File: config.mk
export PLATFORM = asap7
export DESIGN_NAME = ex_multicycle_sched
export DESIGN_NICKNAME = d
export VERILOG_FILES = /design/src/rtl/ex_multicycle_sched.sv
export SDC_FILE = /design/constraint.sdc
export NUM_CORES = 1
export LEC_CHECK = 0
export BUFFER_PORTS_ARGS = -buffer_cell BUFx2_ASAP7_75t_R
export CORE_MARGIN = 2
export CORE_UTILIZATION = 60
export CORNER = TC
export DETAILED_ROUTE_END_ITERATION = 8
export GPL_TIMING_DRIVEN = 0
export PLACE_DENSITY = 0.81
export SETUP_SLACK_MARGIN = 30.0
export SYNTH_ARGS = -nofsm -noshare
export SYNTH_HDL_FRONTEND = slang
export SYNTH_SLANG_ARGS = --single-unit
File: constraint.sdc
# times in ps, capacitances in fF
create_clock -name clk -period 690 [get_ports clk]
set_input_delay 69 -clock clk [delete_from_list [all_inputs] [get_ports clk]]
set_output_delay 69 -clock clk [all_outputs]
set_load 3 [all_outputs]
File: src/rtl/ex_multicycle_sched.sv
// Sequences multi-cycle EX units (mul/div, atomic, FPU) around the EX/MEM register.
// Issues one start pulse per op and stalls upstream until done, timeout or flush.
module ex_multicycle_sched #(
    parameter int TIMEOUT_CYCLES = 256,
    parameter int CNT_W          = 32
) (
    input  logic             clk,
    input  logic             reset,
    input  logic             ex_valid,
    input  logic             ex_is_muldiv,
    input  logic             ex_is_atomic,
    input  logic             ex_is_fp_multi,
    input  logic             mem_busy,
    input  logic             flush,
    input  logic             muldiv_done,
    input  logic             atomic_done,
    input  logic             fpu_done,
    output logic             muldiv_start,
    output logic             atomic_start,
    output logic             fpu_start,
    output logic             unit_kill,
    output logic             ex_stall,
    output logic             hold_exmem,
    output logic             ex_result_valid,
    output logic [1:0]       ex_unit_sel,
    output logic             timeout_err,
    output logic [CNT_W-1:0] busy_cycles
);

    typedef enum logic [1:0] {IDLE, START, WAIT, DONE} state_t;

    state_t      state;
    logic [1:0]  sel;
    logic [15:0] tmo_cnt;
    logic        req;
    logic [1:0]  req_sel;
    logic        sel_done;
    logic        tmo_hit;

    assign req     = ex_valid & (ex_is_muldiv | ex_is_atomic | ex_is_fp_multi);
    assign req_sel = ex_is_muldiv ? 2'b01 : (ex_is_atomic ? 2'b10 : 2'b11);
    assign tmo_hit = (tmo_cnt == 16'(TIMEOUT_CYCLES - 1));

    // Only the done of the unit actually started is honoured.
    always_comb begin
        sel_done = 1'b0;
        case (sel)
            2'b01:   sel_done = muldiv_done;
            2'b10:   sel_done = atomic_done;
            2'b11:   sel_done = fpu_done;
            default: sel_done = 1'b0;
        endcase
    end

    always_comb begin
        muldiv_start    = 1'b0;
        atomic_start    = 1'b0;
        fpu_start       = 1'b0;
        unit_kill       = 1'b0;
        ex_stall        = 1'b0;
        ex_result_valid = 1'b0;
        hold_exmem      = mem_busy;
        ex_unit_sel     = sel;
        case (state)
            IDLE: begin
                if (req) begin
                    ex_stall = 1'b1;
                end else begin
                    ex_stall        = mem_busy;
                    ex_result_valid = ex_valid & ~flush;
                end
            end
            START: begin
                ex_stall     = 1'b1;
                muldiv_start = (sel == 2'b01) & ~flush;
                atomic_start = (sel == 2'b10) & ~flush;
                fpu_start    = (sel == 2'b11) & ~flush;
                unit_kill    = flush;
            end
            WAIT: begin
                ex_stall  = 1'b1;
                unit_kill = flush | (~sel_done & tmo_hit);
            end
            DONE: begin
                ex_stall        = mem_busy;
                ex_result_valid = ~mem_busy & ~flush;
            end
            default: ;
        endcase
        // Asynchronous reset silences every control output immediately.
        if (reset) begin
            muldiv_start    = 1'b0;
            atomic_start    = 1'b0;
            fpu_start       = 1'b0;
            unit_kill       = 1'b0;
            ex_stall        = 1'b0;
            ex_result_valid = 1'b0;
            hold_exmem      = 1'b0;
            ex_unit_sel     = 2'b00;
        end
    end

    always_ff @(posedge clk or posedge reset) begin
        if (reset) begin
            state       <= IDLE;
            sel         <= 2'b00;
            tmo_cnt     <= '0;
            timeout_err <= 1'b0;
            busy_cycles <= '0;
        end else begin
            case (state)
                IDLE: begin
                    if (req & ~flush & ~mem_busy) begin
                        sel   <= req_sel;
                        state <= START;
                    end
                end
                START: begin
                    tmo_cnt <= '0;
                    if (flush) begin
                        sel   <= 2'b00;
                        state <= IDLE;
                    end else begin
                        state <= WAIT;
                    end
                end
                WAIT: begin
                    if (busy_cycles != {CNT_W{1'b1}})
                        busy_cycles <= busy_cycles + 1'b1;
                    if (flush) begin
                        sel   <= 2'b00;
                        state <= IDLE;
                    end else if (sel_done) begin
                        state <= DONE;
                    end else if (tmo_hit) begin
                        timeout_err <= 1'b1;
                        state       <= DONE;
                    end else begin
                        tmo_cnt <= tmo_cnt + 1'b1;
                    end
                end
                DONE: begin
                    if (flush | ~mem_busy) begin
                        sel   <= 2'b00;
                        state <= IDLE;
                    end
                end
                default: state <= IDLE;
            endcase
        end
    end

endmodule
Word level (Yosys, flattened, before mapping)
Index checks and enable logic that the tools add are counted.
{"block": "classes", "n_addsub": 2, "multipliers": 0, "n_div": 0, "magnitude_cmp": 0, "n_eq_ne": 15, "shifts": 0, "mux": 33, "n_bitwise": 16, "n_reduce_logical": 8}
{"op": "16-bit two-way mux", "n": 3}
{"op": "32-bit by 1-bit adder with 32-bit output, second input constant", "n": 1}
{"op": "32-bit != test, second input constant", "n": 1}
{"op": "16-bit case mux with 2 select lines", "n": 1}
{"op": "2-bit two-way mux", "n": 10}
{"op": "16-bit by 1-bit adder with 16-bit output, second input constant", "n": 1}
{"op": "16-bit by 8-bit == test with 1-bit output, second input constant", "n": 1}
{"op": "1-bit two-way mux", "n": 13}
{"op": "2-bit != test, second input constant", "n": 5}
{"op": "1-bit AND", "n": 9}
{"op": "2-bit == test, second input constant", "n": 4}
{"op": "2-bit case mux with 4 select lines", "n": 1}
{"op": "4-bit AND reduction", "n": 2}
{"op": "1-bit case mux with 3 select lines", "n": 2}
{"op": "2-bit case mux with 3 select lines", "n": 1}
{"op": "3-bit AND reduction", "n": 2}
{"op": "2-bit by 1-bit == test with 1-bit output, second input constant", "n": 2}
{"op": "4-bit != test, second input constant", "n": 1}
{"op": "1-bit OR", "n": 4}
{"op": "1-bit case mux with 2 select lines", "n": 2}
{"op": "1-bit inverter", "n": 3}
{"op": "2-bit zero test", "n": 1}
{"op": "2-bit by 1-bit != test with 1-bit output, second input constant", "n": 1}
{"op": "2-bit AND reduction", "n": 1}
{"op": "2 further kinds", "n": 2}
{"block": "word_totals", "regBits": 53, "latchBits": 0, "mem_bits_rw": 0, "mem_bits_ro": 0, "word_cells": 79, "memories": 0}

Depth between registers and ports, before layout
Gate-level depths: netlist (run 1).
{"block": "depth", "word_depth": 7, "ltp_mapped": 9, "ltp_nobuf": 6}

Worst setup path before layout (run 1)
OpenSTA, ideal clock, no wires.
{"block": "synth_path", "kind": "in2out", "from": "input port reset", "to": "output port ex_stall", "t_arrival_ps": 350.7, "required_ps": 621.0, "path_slack_ps": 270.3, "stages": 4, "path_buffers": 1, "path_cell_list": "BUFx2 INVx1 AND2x2 AO21x1"}
{"block": "synth_between", "elab_chain_cells": 1}
{"item": "start: declaration", "line_no": "8", "rtl": "input logic reset,"}
{"item": "1-bit two-way mux", "line_no": "91", "rtl": "if (reset) begin"}
{"item": "end: declaration", "line_no": "22", "rtl": "output logic ex_stall,"}
No other way between the ends.

Worst setup path after layout (run 1)
{"block": "layout_path", "from": "register state[1]", "to": "output port unit_kill"}
{"block": "layout_between", "elab_chain_cells": 3, "elab_cells_between_ends": 4}
{"item": "start: declaration", "line_no": "32", "rtl": "state_t state;"}
{"item": "start signal: assignment", "line_no": "105", "rtl": "state <= IDLE;"}
{"item": "start signal: assignment", "line_no": "115", "rtl": "state <= START;"}
{"item": "start signal: assignment", "line_no": "122", "rtl": "state <= IDLE;"}
{"item": "2-bit == test or 2-bit by 1-bit == test with 1-bit output (tied branches)", "line_no": "64", "rtl": "case (state)"}
{"item": "1-bit case mux with 2 select lines (*)", "line_no": "64"}
{"item": "1-bit two-way mux (*)", "line_no": "91"}
{"item": "end: declaration", "line_no": "21", "rtl": "output logic unit_kill,"}
Mark *: on every way between the ends. The rest lies on a longest branch, timed or not.

==> results of run 1 <==
## cells by family (layout without fill, tap and decap cells)
kind of cell	Yosys count	in the layout	share of synthesized area (%)
AOI/OAI and AO/OA	47	47	11.9
other	1	53	0.100
and+or+nand+nor	118	118	25.8
buffers and inverters	58	118	6.83
xor gates and xnor gates	25	25	9.21
DFF	53	53	46.1
## final cells by class
class / count / area (um^2)
multi-input cells: 190 / 20.4
flip-flops and latches: 53 / 20.1
fillers: 363 / 16.0
repair buffers: 52 / 4.04
tie cells: 53 / 2.32
inverters: 48 / 2.11
well taps: 60 / 1.75
plain buffers: 10 / 0.875
clock buffers: 6 / 0.437
clock inverters: 2 / 0.175
## flip-flops by register name, summed over array words and instances, names as in the netlist
signal / flops
tmo_cnt: 16
timeout_err: 1
busy_cycles: 32
sel: 2
state: 2
## power by group
group | switching [W] | total [W] | internal [W]
Combinational | 0.0000267 | 0.0000464 | 0.0000196
Sequential | 0.00000752 | 0.0000712 | 0.0000637
Clock | 0.0000293 | 0.0000398 | 0.0000105
## cells in the final DEF (no fill, tap or decap), drive strengths merged, types with 7 or more instances in the layout
master,n
AND2,12
AND3,8
AO21,12
BUF,68
DFFASRHQN,53
INV,50
NAND2,9
NOR2,15
OA21,7
OAI21,17
OR2,8
OR3,27
OR4,22
OR5,9
TIEHI,53
XNOR2,24
## through the flow
step	setup slack [ps]	hold WS, ps
floorplan	270	53.4
global placement	210	55.9
global route	262	16.7
CTS	273	18.7
finish	276	20.1
detailed placement	334	56.6
## worst max path at each step
stage / to / slack [ps] / startpoint / cells past startpoint
finish: unit_kill / 276 / state[1] / 8
global route: unit_kill / 262 / state[1] / 8
CTS: unit_kill / 273 / state[1] / 8
detailed placement: busy_cycles[31] / 334 / busy_cycles[8] / 6
global placement: ex_stall / 210 / reset / 5
floorplan: ex_stall / 270 / reset / 4
## routing by layer
layer	part of all wire (%)	up-vias	routed length (um)	track usage, %
M7	0	-	0	0
M6	0	0	0	0
M5	3.6	0	29	1.35
M4	13	37	103	2.74
M3	48	189	394	12.9
M2	35	1685	287	14.3
M1	-	1187	-	-
==> impl_results.rst, run 1 <==
.. list-table::
   :header-rows: 1

   * - Metric
     - Value
   * - CP Cell Sequence
     - BUFx2 > INVx1 > NAND2x1 > AO221x1 > BUFx2 > OR3x1 > AOI21x1 > BUFx2
   * - Worst hold path type
     - input port to register
   * - Largest stage delay, worst path
     - 63 ps
   * - Crit-path max FO
     - 9
   * - Sort of element at the end of the critical path
     - output port
   * - Row count
     - 30
   * - Slowest cell on crit path
     - DFFASRHQNx1
   * - Kind of critical path
     - register to output port
   * - Number of nets still failing antenna checks after routing
     - 0
   * - Cell with the most instances after synthesis
     - DFFASRHQNx1
   * - DIE WIDTH
     - 12.5 um
   * - Core box area
     - 68.2 um^2
   * - Gr usage total
     - 6.42%
   * - Pin count of the biggest net entering global routing
     - 34
   * - Count of hold-fix buffers inserted at cts
     - 0
   * - Normalized max-slew margin
     - 66.6%
   * - Cell types with the largest area share after synthesis
     - DFFASRHQNx1 (46%), XNOR2x2 (8.8%), OR3x1 (5.4%)
   * - Number of max-capacitance violations reported
     - 0
   * - Number of flip-flops and latches in the synthesized netlist
     - 53
   * - Placement-stage cell area
     - 51.6 um^2
   * - Count of instances resized after the clock tree is built
     - 0
   * - Final design utilization
     - 76.6%
   * - Insertion delay of the later-clocked pin in the worst-skew pair
     - 59 ps
   * - Detailed-route vias per instance
     - 6.54
   * - Buffer type at the clock tree root
     - BUFx2
   * - DR iter-0 viols
     - 61
   * - Cell area after layout
     - 52.2 um^2
   * - IR drop worst, VDD
     - 0.996 mV
   * - Worst path top cell family by delay
     - buffers and inverters
   * - Mean Syn Cell Area
     - 0.144 um^2
   * - Register-to-register path setup slack
     - 324 ps
   * - Sequential fraction of the synthesis area
     - 46.1%
   * - Cell Pwr Density
     - 3010 nW/um^2
   * - Crit start category
     - register
   * - R2r startpoint
     - tmo_cnt[2]
   * - Hold path cells
     - 2
   * - Via count of the first global-routing pass
     - 2786
   * - Maximum clock frequency
     - 2410 MHz
   * - Period utilisation layout
     - 60.1%
   * - Final Max Tran Viols
     - 0
   * - Routed length per placed instance
     - 1.72 um
   * - Setup Viol. Count Final
     - 0
   * - Most common cell type on the critical path
     - BUFx2
   * - Floorplan die area
     - 157 um^2
   * - Capturing point of the worst reg2reg path
     - tmo_cnt[13]
   * - Initial Utilization
     - 63.8%
   * - Area share of the largest cell type after synthesis
     - 46.1%
   * - Port Buffers
     - 51
   * - Clock-pin slew reported for the worst setup and hold paths after clock tree synthesis
     - 47 ps
   * - DRC Markers
     - 0
   * - Worst clock skew
     - 6.37 ps
   * - Count of antenna diodes in the layout
     - 0
   * - Final min period
     - 414 ps
   * - Post-route non-filler standard cell count
     - 474
   * - First-pass GRT wire length
     - 1320 um
   * - Via Count
     - 3098
   * - Global route overflow
     - 0
   * - Clock tree buffer depth
     - 2
   * - Total of warnings raised by yosys
     - 1
   * - Clock net sink count
     - 53
   * - Leakage power
     - 39.2 nW
   * - Path depth of the worst reg2reg path
     - 8
   * - Post-Synthesis Cells
     - 302
   * - Synthesis-to-finish area growth
     - 20.0%
   * - Deepest level of the CTS H-tree
     - 2
   * - Synth cell types
     - 25
   * - Total power
     - 0.000157 W
   * - Final Hold Vio Count
     - 0
   * - Cell area after technology mapping
     - 43.6 um^2
   * - Commonest cells in the synthesized netlist
     - DFFASRHQNx1 (53), INVx1 (48), OR3x1 (27), XNOR2x2 (24), OR4x1 (22)
   * - Result of the run
     - complete, no violations
   * - Critical hold path startpoint
     - flush
   * - Post-DP HPWL
     - 654 um
   * - Chip Height
     - 12.5 um
   * - Final RePlAce weighted congestion
     - 0.559
   * - Number of top-level pins
     - 53
   * - Unrepaired setup endpoints after global routing
     - false
   * - # Post-CTS Setup Buffers
     - 0
   * - Placed Instances
     - 466
   * - Terminating pin of the worst hold path
     - timeout_err
   * - Setup Total Neg Slack
     - 0 ps
   * - Total wire length
     - 814 um
   * - Worst slew pin tran
     - 107 ps
   * - Predominant post-synthesis flop cell
     - DFFASRHQNx1
   * - Top cell type by total area after synthesis
     - DFFASRHQNx1
   * - Worst Path Arrival
     - 345 ps
   * - First-pass iteration count of the detailed router
     - 2
   * - Required arrival time at the worst endpoint
     - 621 ps
   * - Number of buffers inserted during clock tree synthesis
     - 5
   * - Share of flip-flops with an asynchronous set or reset
     - 100%
   * - TritonCTS clock tree
     - built
   * - Final nets
     - 424
   * - Worst path buffer plus inverter count
     - 4
   * - Ratio of cells with drive above 1 in the final layout
     - 30.4%
No activity file was read; power rests on OpenSTA's default activity.
==> run 2, diff against run 1 <==
--- a/config.mk
+++ b/config.mk
@@ -5,13 +5,14 @@
 export SDC_FILE = /design/constraint.sdc
 export NUM_CORES = 1
 export LEC_CHECK = 0
+export ABC_AREA = 1
 export BUFFER_PORTS_ARGS = -buffer_cell BUFx2_ASAP7_75t_R
 export CORE_MARGIN = 2
-export CORE_UTILIZATION = 60
+export CORE_UTILIZATION = 54
 export CORNER = TC
 export DETAILED_ROUTE_END_ITERATION = 8
 export GPL_TIMING_DRIVEN = 0
-export PLACE_DENSITY = 0.81
+export PLACE_DENSITY = 0.75
 export SETUP_SLACK_MARGIN = 30.0
 export SYNTH_ARGS = -nofsm -noshare
 export SYNTH_HDL_FRONTEND = slang
==> constraint.sdc (replaced) <==
# times in ps, capacitances in fF
create_clock -name clk -period 350 [get_ports clk]
set_input_delay 35 -clock clk [delete_from_list [all_inputs] [get_ports clk]]
set_output_delay 35 -clock clk [all_outputs]
set_load 3 [all_outputs]
==> run 2 against run 1 <==
Against the previous run:
- sequential share of layout area fell by 9.6 points
- synthesized area up 32%
- critical path depth shrank 2
- worst setup slack got worse by 240 ps
- clock power increased by 110%
- power grew to 2.6 times the previous value
- die area is 31% higher
- utilization decreased by 8.3 points
- flip-flop and latch count is the same
- routed wire length is 36% higher
- critical endpoint unchanged
- largest cell class unchanged
- highest routed layer unchanged
==> impl_results.rst, run 2 <==
.. list-table::
   :header-rows: 1

   * - Metric
     - Value
   * - Clock-pin slew reported for the worst setup and hold paths after clock tree synthesis
     - 46 ps
   * - Final nets
     - 609
   * - First-pass iteration count of the detailed router
     - 3
   * - Internal power
     - 0.000224 W
   * - Total M4 wirelength after detailed routing
     - 63 um
   * - Final min period
     - 313 ps
   * - Share of flip-flops with an asynchronous set or reset
     - 100%
   * - Sequential fraction of the synthesis area
     - 35.0%
   * - Worst Path Arrival
     - 278 ps
   * - Most common cell after layout, fill and taps aside
     - INVx1
   * - Top cell type by total area after synthesis
     - DFFASRHQNx1
   * - Flop pwr share
     - 33.5%
   * - Switching share of total power
     - 45.4%
   * - Detailed-route vias per instance
     - 6.19
   * - Worst hold path type
     - input port to register
   * - Mean Syn Cell Area
     - 0.127 um^2
   * - Final RePlAce weighted congestion
     - 0.542
   * - Sort of element at the end of the critical path
     - output port
   * - Number of flip-flops and latches in the synthesized netlist
     - 53
   * - Highest Signal Layer
     - M5
   * - Period utilisation layout
     - 89.5%
   * - Commonest cells in the synthesized netlist
     - INVx1 (80), NAND2x1 (73), NOR2x1 (65), DFFASRHQNx1 (53), OAI21x1 (32)
   * - Global route overflow
     - 0
   * - Floorplan die area
     - 205 um^2
   * - Count of antenna diodes in the layout
     - 0
   * - Cell Pwr Density
     - 5900 nW/um^2
   * - Cell area after technology mapping
     - 57.3 um^2
   * - IR drop worst, VDD
     - 2.69 mV
   * - Ratio of cells with drive above 1 in the final layout
     - 28.2%
   * - Deepest level of the CTS H-tree
     - 2
   * - Number of fill cells in the layout
     - 573
   * - Setup Total Neg Slack
     - 0 ps
   * - Initial Utilization
     - 56.2%
   * - Insertion delay of the later-clocked pin in the worst-skew pair
     - 60 ps
   * - Number of nets still failing antenna checks after routing
     - 0
   * - M2 wire length
     - 416 um
   * - Total wire length
     - 1100 um
   * - Kind of critical path
     - register to output port
   * - DR iter-0 viols
     - 54
   * - First-pass GRT wire length
     - 1850 um
   * - Worst clock skew
     - 6.81 ps
   * - Chip Height
     - 14.3 um
   * - Largest regs
     - busy_cycles (32), tmo_cnt (16)
   * - Normalized max-slew margin
     - 42.5%
   * - Unrepaired setup endpoints after global routing
     - true
   * - Synthesis-to-finish area growth
     - 21.4%
   * - Area share of the largest cell type after synthesis
     - 35.0%
   * - Required arrival time at the worst endpoint
     - 315 ps
   * - Top register by number of flip-flops
     - busy_cycles
   * - Buffer type at the clock tree root
     - BUFx2
   * - Clock power frac
     - 20.6%
   * - DIE WIDTH
     - 14.3 um
   * - Total of warnings raised by yosys
     - 1
   * - Via Count
     - 4169
   * - Clock net sink count
     - 53
   * - Wire length on M3
     - 594 um
   * - Pin count of the biggest net entering global routing
     - 60
   * - Core box area
     - 102 um^2
   * - Number of top-level pins
     - 53
   * - Setup Viol. Count Final
     - 0
   * - Final Max Tran Viols
     - 0
   * - Worst slew pin tran
     - 184 ps
   * - Row count
     - 37
   * - Leading cell types in the layout, fill and taps excluded
     - INVx1 (77), NAND2x1 (73), NOR2x1 (64), BUFx2 (60)
   * - Post-DP HPWL
     - 853 um
   * - Synth cell types
     - 27
   * - Cell area after layout
     - 69.6 um^2
   * - Maximum clock frequency
     - 3190 MHz
   * - Number of buffers inserted during clock tree synthesis
     - 5
   * - Number of flip-flops under the largest register name
     - 32
   * - DRC Markers
     - 0
   * - Final Hold Vio Count
     - 0
   * - Part of the total power dissipated in combinational logic
     - 45.9%
   * - Via count of the first global-routing pass
     - 3973
   * - Gr usage total
     - 6.59%
   * - Cell with the most instances after synthesis
     - INVx1
   * - Leakage power
     - 56.0 nW
   * - Crit-path max FO
     - 6
   * - Final design utilization
     - 68.3%
   * - Number of max-capacitance violations reported
     - 0
   * - Placement-stage cell area
     - 65.4 um^2
   * - Post-Synthesis Cells
     - 453
   * - Crit start category
     - register
   * - Result of the run
     - complete, no violations
   * - Routed length per placed instance
     - 1.64 um
   * - Cell types with the largest area share after synthesis
     - DFFASRHQNx1 (35%), NAND2x1 (11%), NOR2x1 (9.9%)
   * - Predominant post-synthesis flop cell
     - DFFASRHQNx1
   * - Port Buffers
     - 50
   * - Clock tree buffer depth
     - 2
   * - TritonCTS clock tree
     - built
   * - Switching power total
     - 0.000186 W
==> run 2: cell families (layout without fill, tap and decap cells) <==
family                    count (synthesis)  after routing  synth area share, %
DFF                                      53             53                 35.0
buffers and inverters                    91            185                 7.98
AOI/OAI and AO/OA                        68             68                 12.8
and+or+nand+nor                         214            214                 36.8
xor gates and xnor gates                 26             26                 7.27
other                                     1             53               0.0763
==> run 2: worst paths after layout <==
path | slack (ps) | cells after the start | to | from
setup / recovery | 37 | 6 | unit_kill | sel[1]
hold / removal | 6 | 3 | timeout_err | flush
setup reg to reg | 46 | 9 | busy_cycles[5] | busy_cycles[8]
hold reg to reg | 54 | 1 | timeout_err | timeout_err
max in group asynchronous | 283 | 2 | busy_cycles[25] | reset
min in group asynchronous | 15 | 2 | sel[0] | reset
==> run 2: cell type report <==
type	count	area, um^2	area share, %
repair buffers	86	6.91	9.93
tie cells	53	2.32	3.33
flip-flops and latches	53	20.1	28.9
clock inverters	1	0.0729	0.105
plain buffers	9	0.904	1.30
well taps	74	2.16	3.10
clock buffers	7	0.612	0.880
multi-input cells	308	32.8	47.1
inverters	82	3.73	5.36
==> run 2: what timing repair did <==
item / in CTS / in global routing
setup buffers: 16 / 19
endpoints found under the hold margin: 1 / 0
endpoints found under the setup margin: 24 / 8
resized for setup: 2 / 4
hold buffers: 1 / 0
pin swaps: 3 / 6
==> run 2: layer usage <==
layer  up-vias  global-route usage [%]
M7           -                       0
M6           0                       0
M5           0                    1.59
M4          42                    1.51
M3         182                    14.6
M2        2304                    14.0
M1        1641                       -
==> run 2: power groups by stage <==
stage                     clock [W]  combinational (W)  sequential [W]
after floorplan                   0           0.000136        0.000146
after global placement            0           0.000162        0.000147
after detailed placement          0           0.000163        0.000148
after CTS                 0.0000863           0.000179        0.000138
after global routing      0.0000927           0.000197        0.000138
final                     0.0000849           0.000189        0.000138
==> run 2: worst max-delay path, cell delays in order, from the launching register on <==
cell	delay [ps]
DFFASRHQNx1	84
INVx1	19
OR3x1	32
NAND2x1	21
OR3x1	28
AOI21x1	13
BUFx3	23
==> run 2: through the flow <==
| stage | cells | power (W) | hold slack (ps) | setup WS, ps |
|---|---|---|---|---|
| 2_1_floorplan | 505 | 0.000282 | 53.8 | 45.2 |
| 3_3_place_gp | 629 | 0.000309 | 56.1 | 17.0 |
| 3_5_place_dp | 629 | 0.000311 | 56.1 | 16.5 |
| 4_1_cts | 654 | 0.000403 | 2.11 | 24.6 |
| 5_1_grt | 673 | 0.000428 | -0.266 | 22.0 |
| 6_report | 673 | 0.000411 | 5.89 | 36.7 |
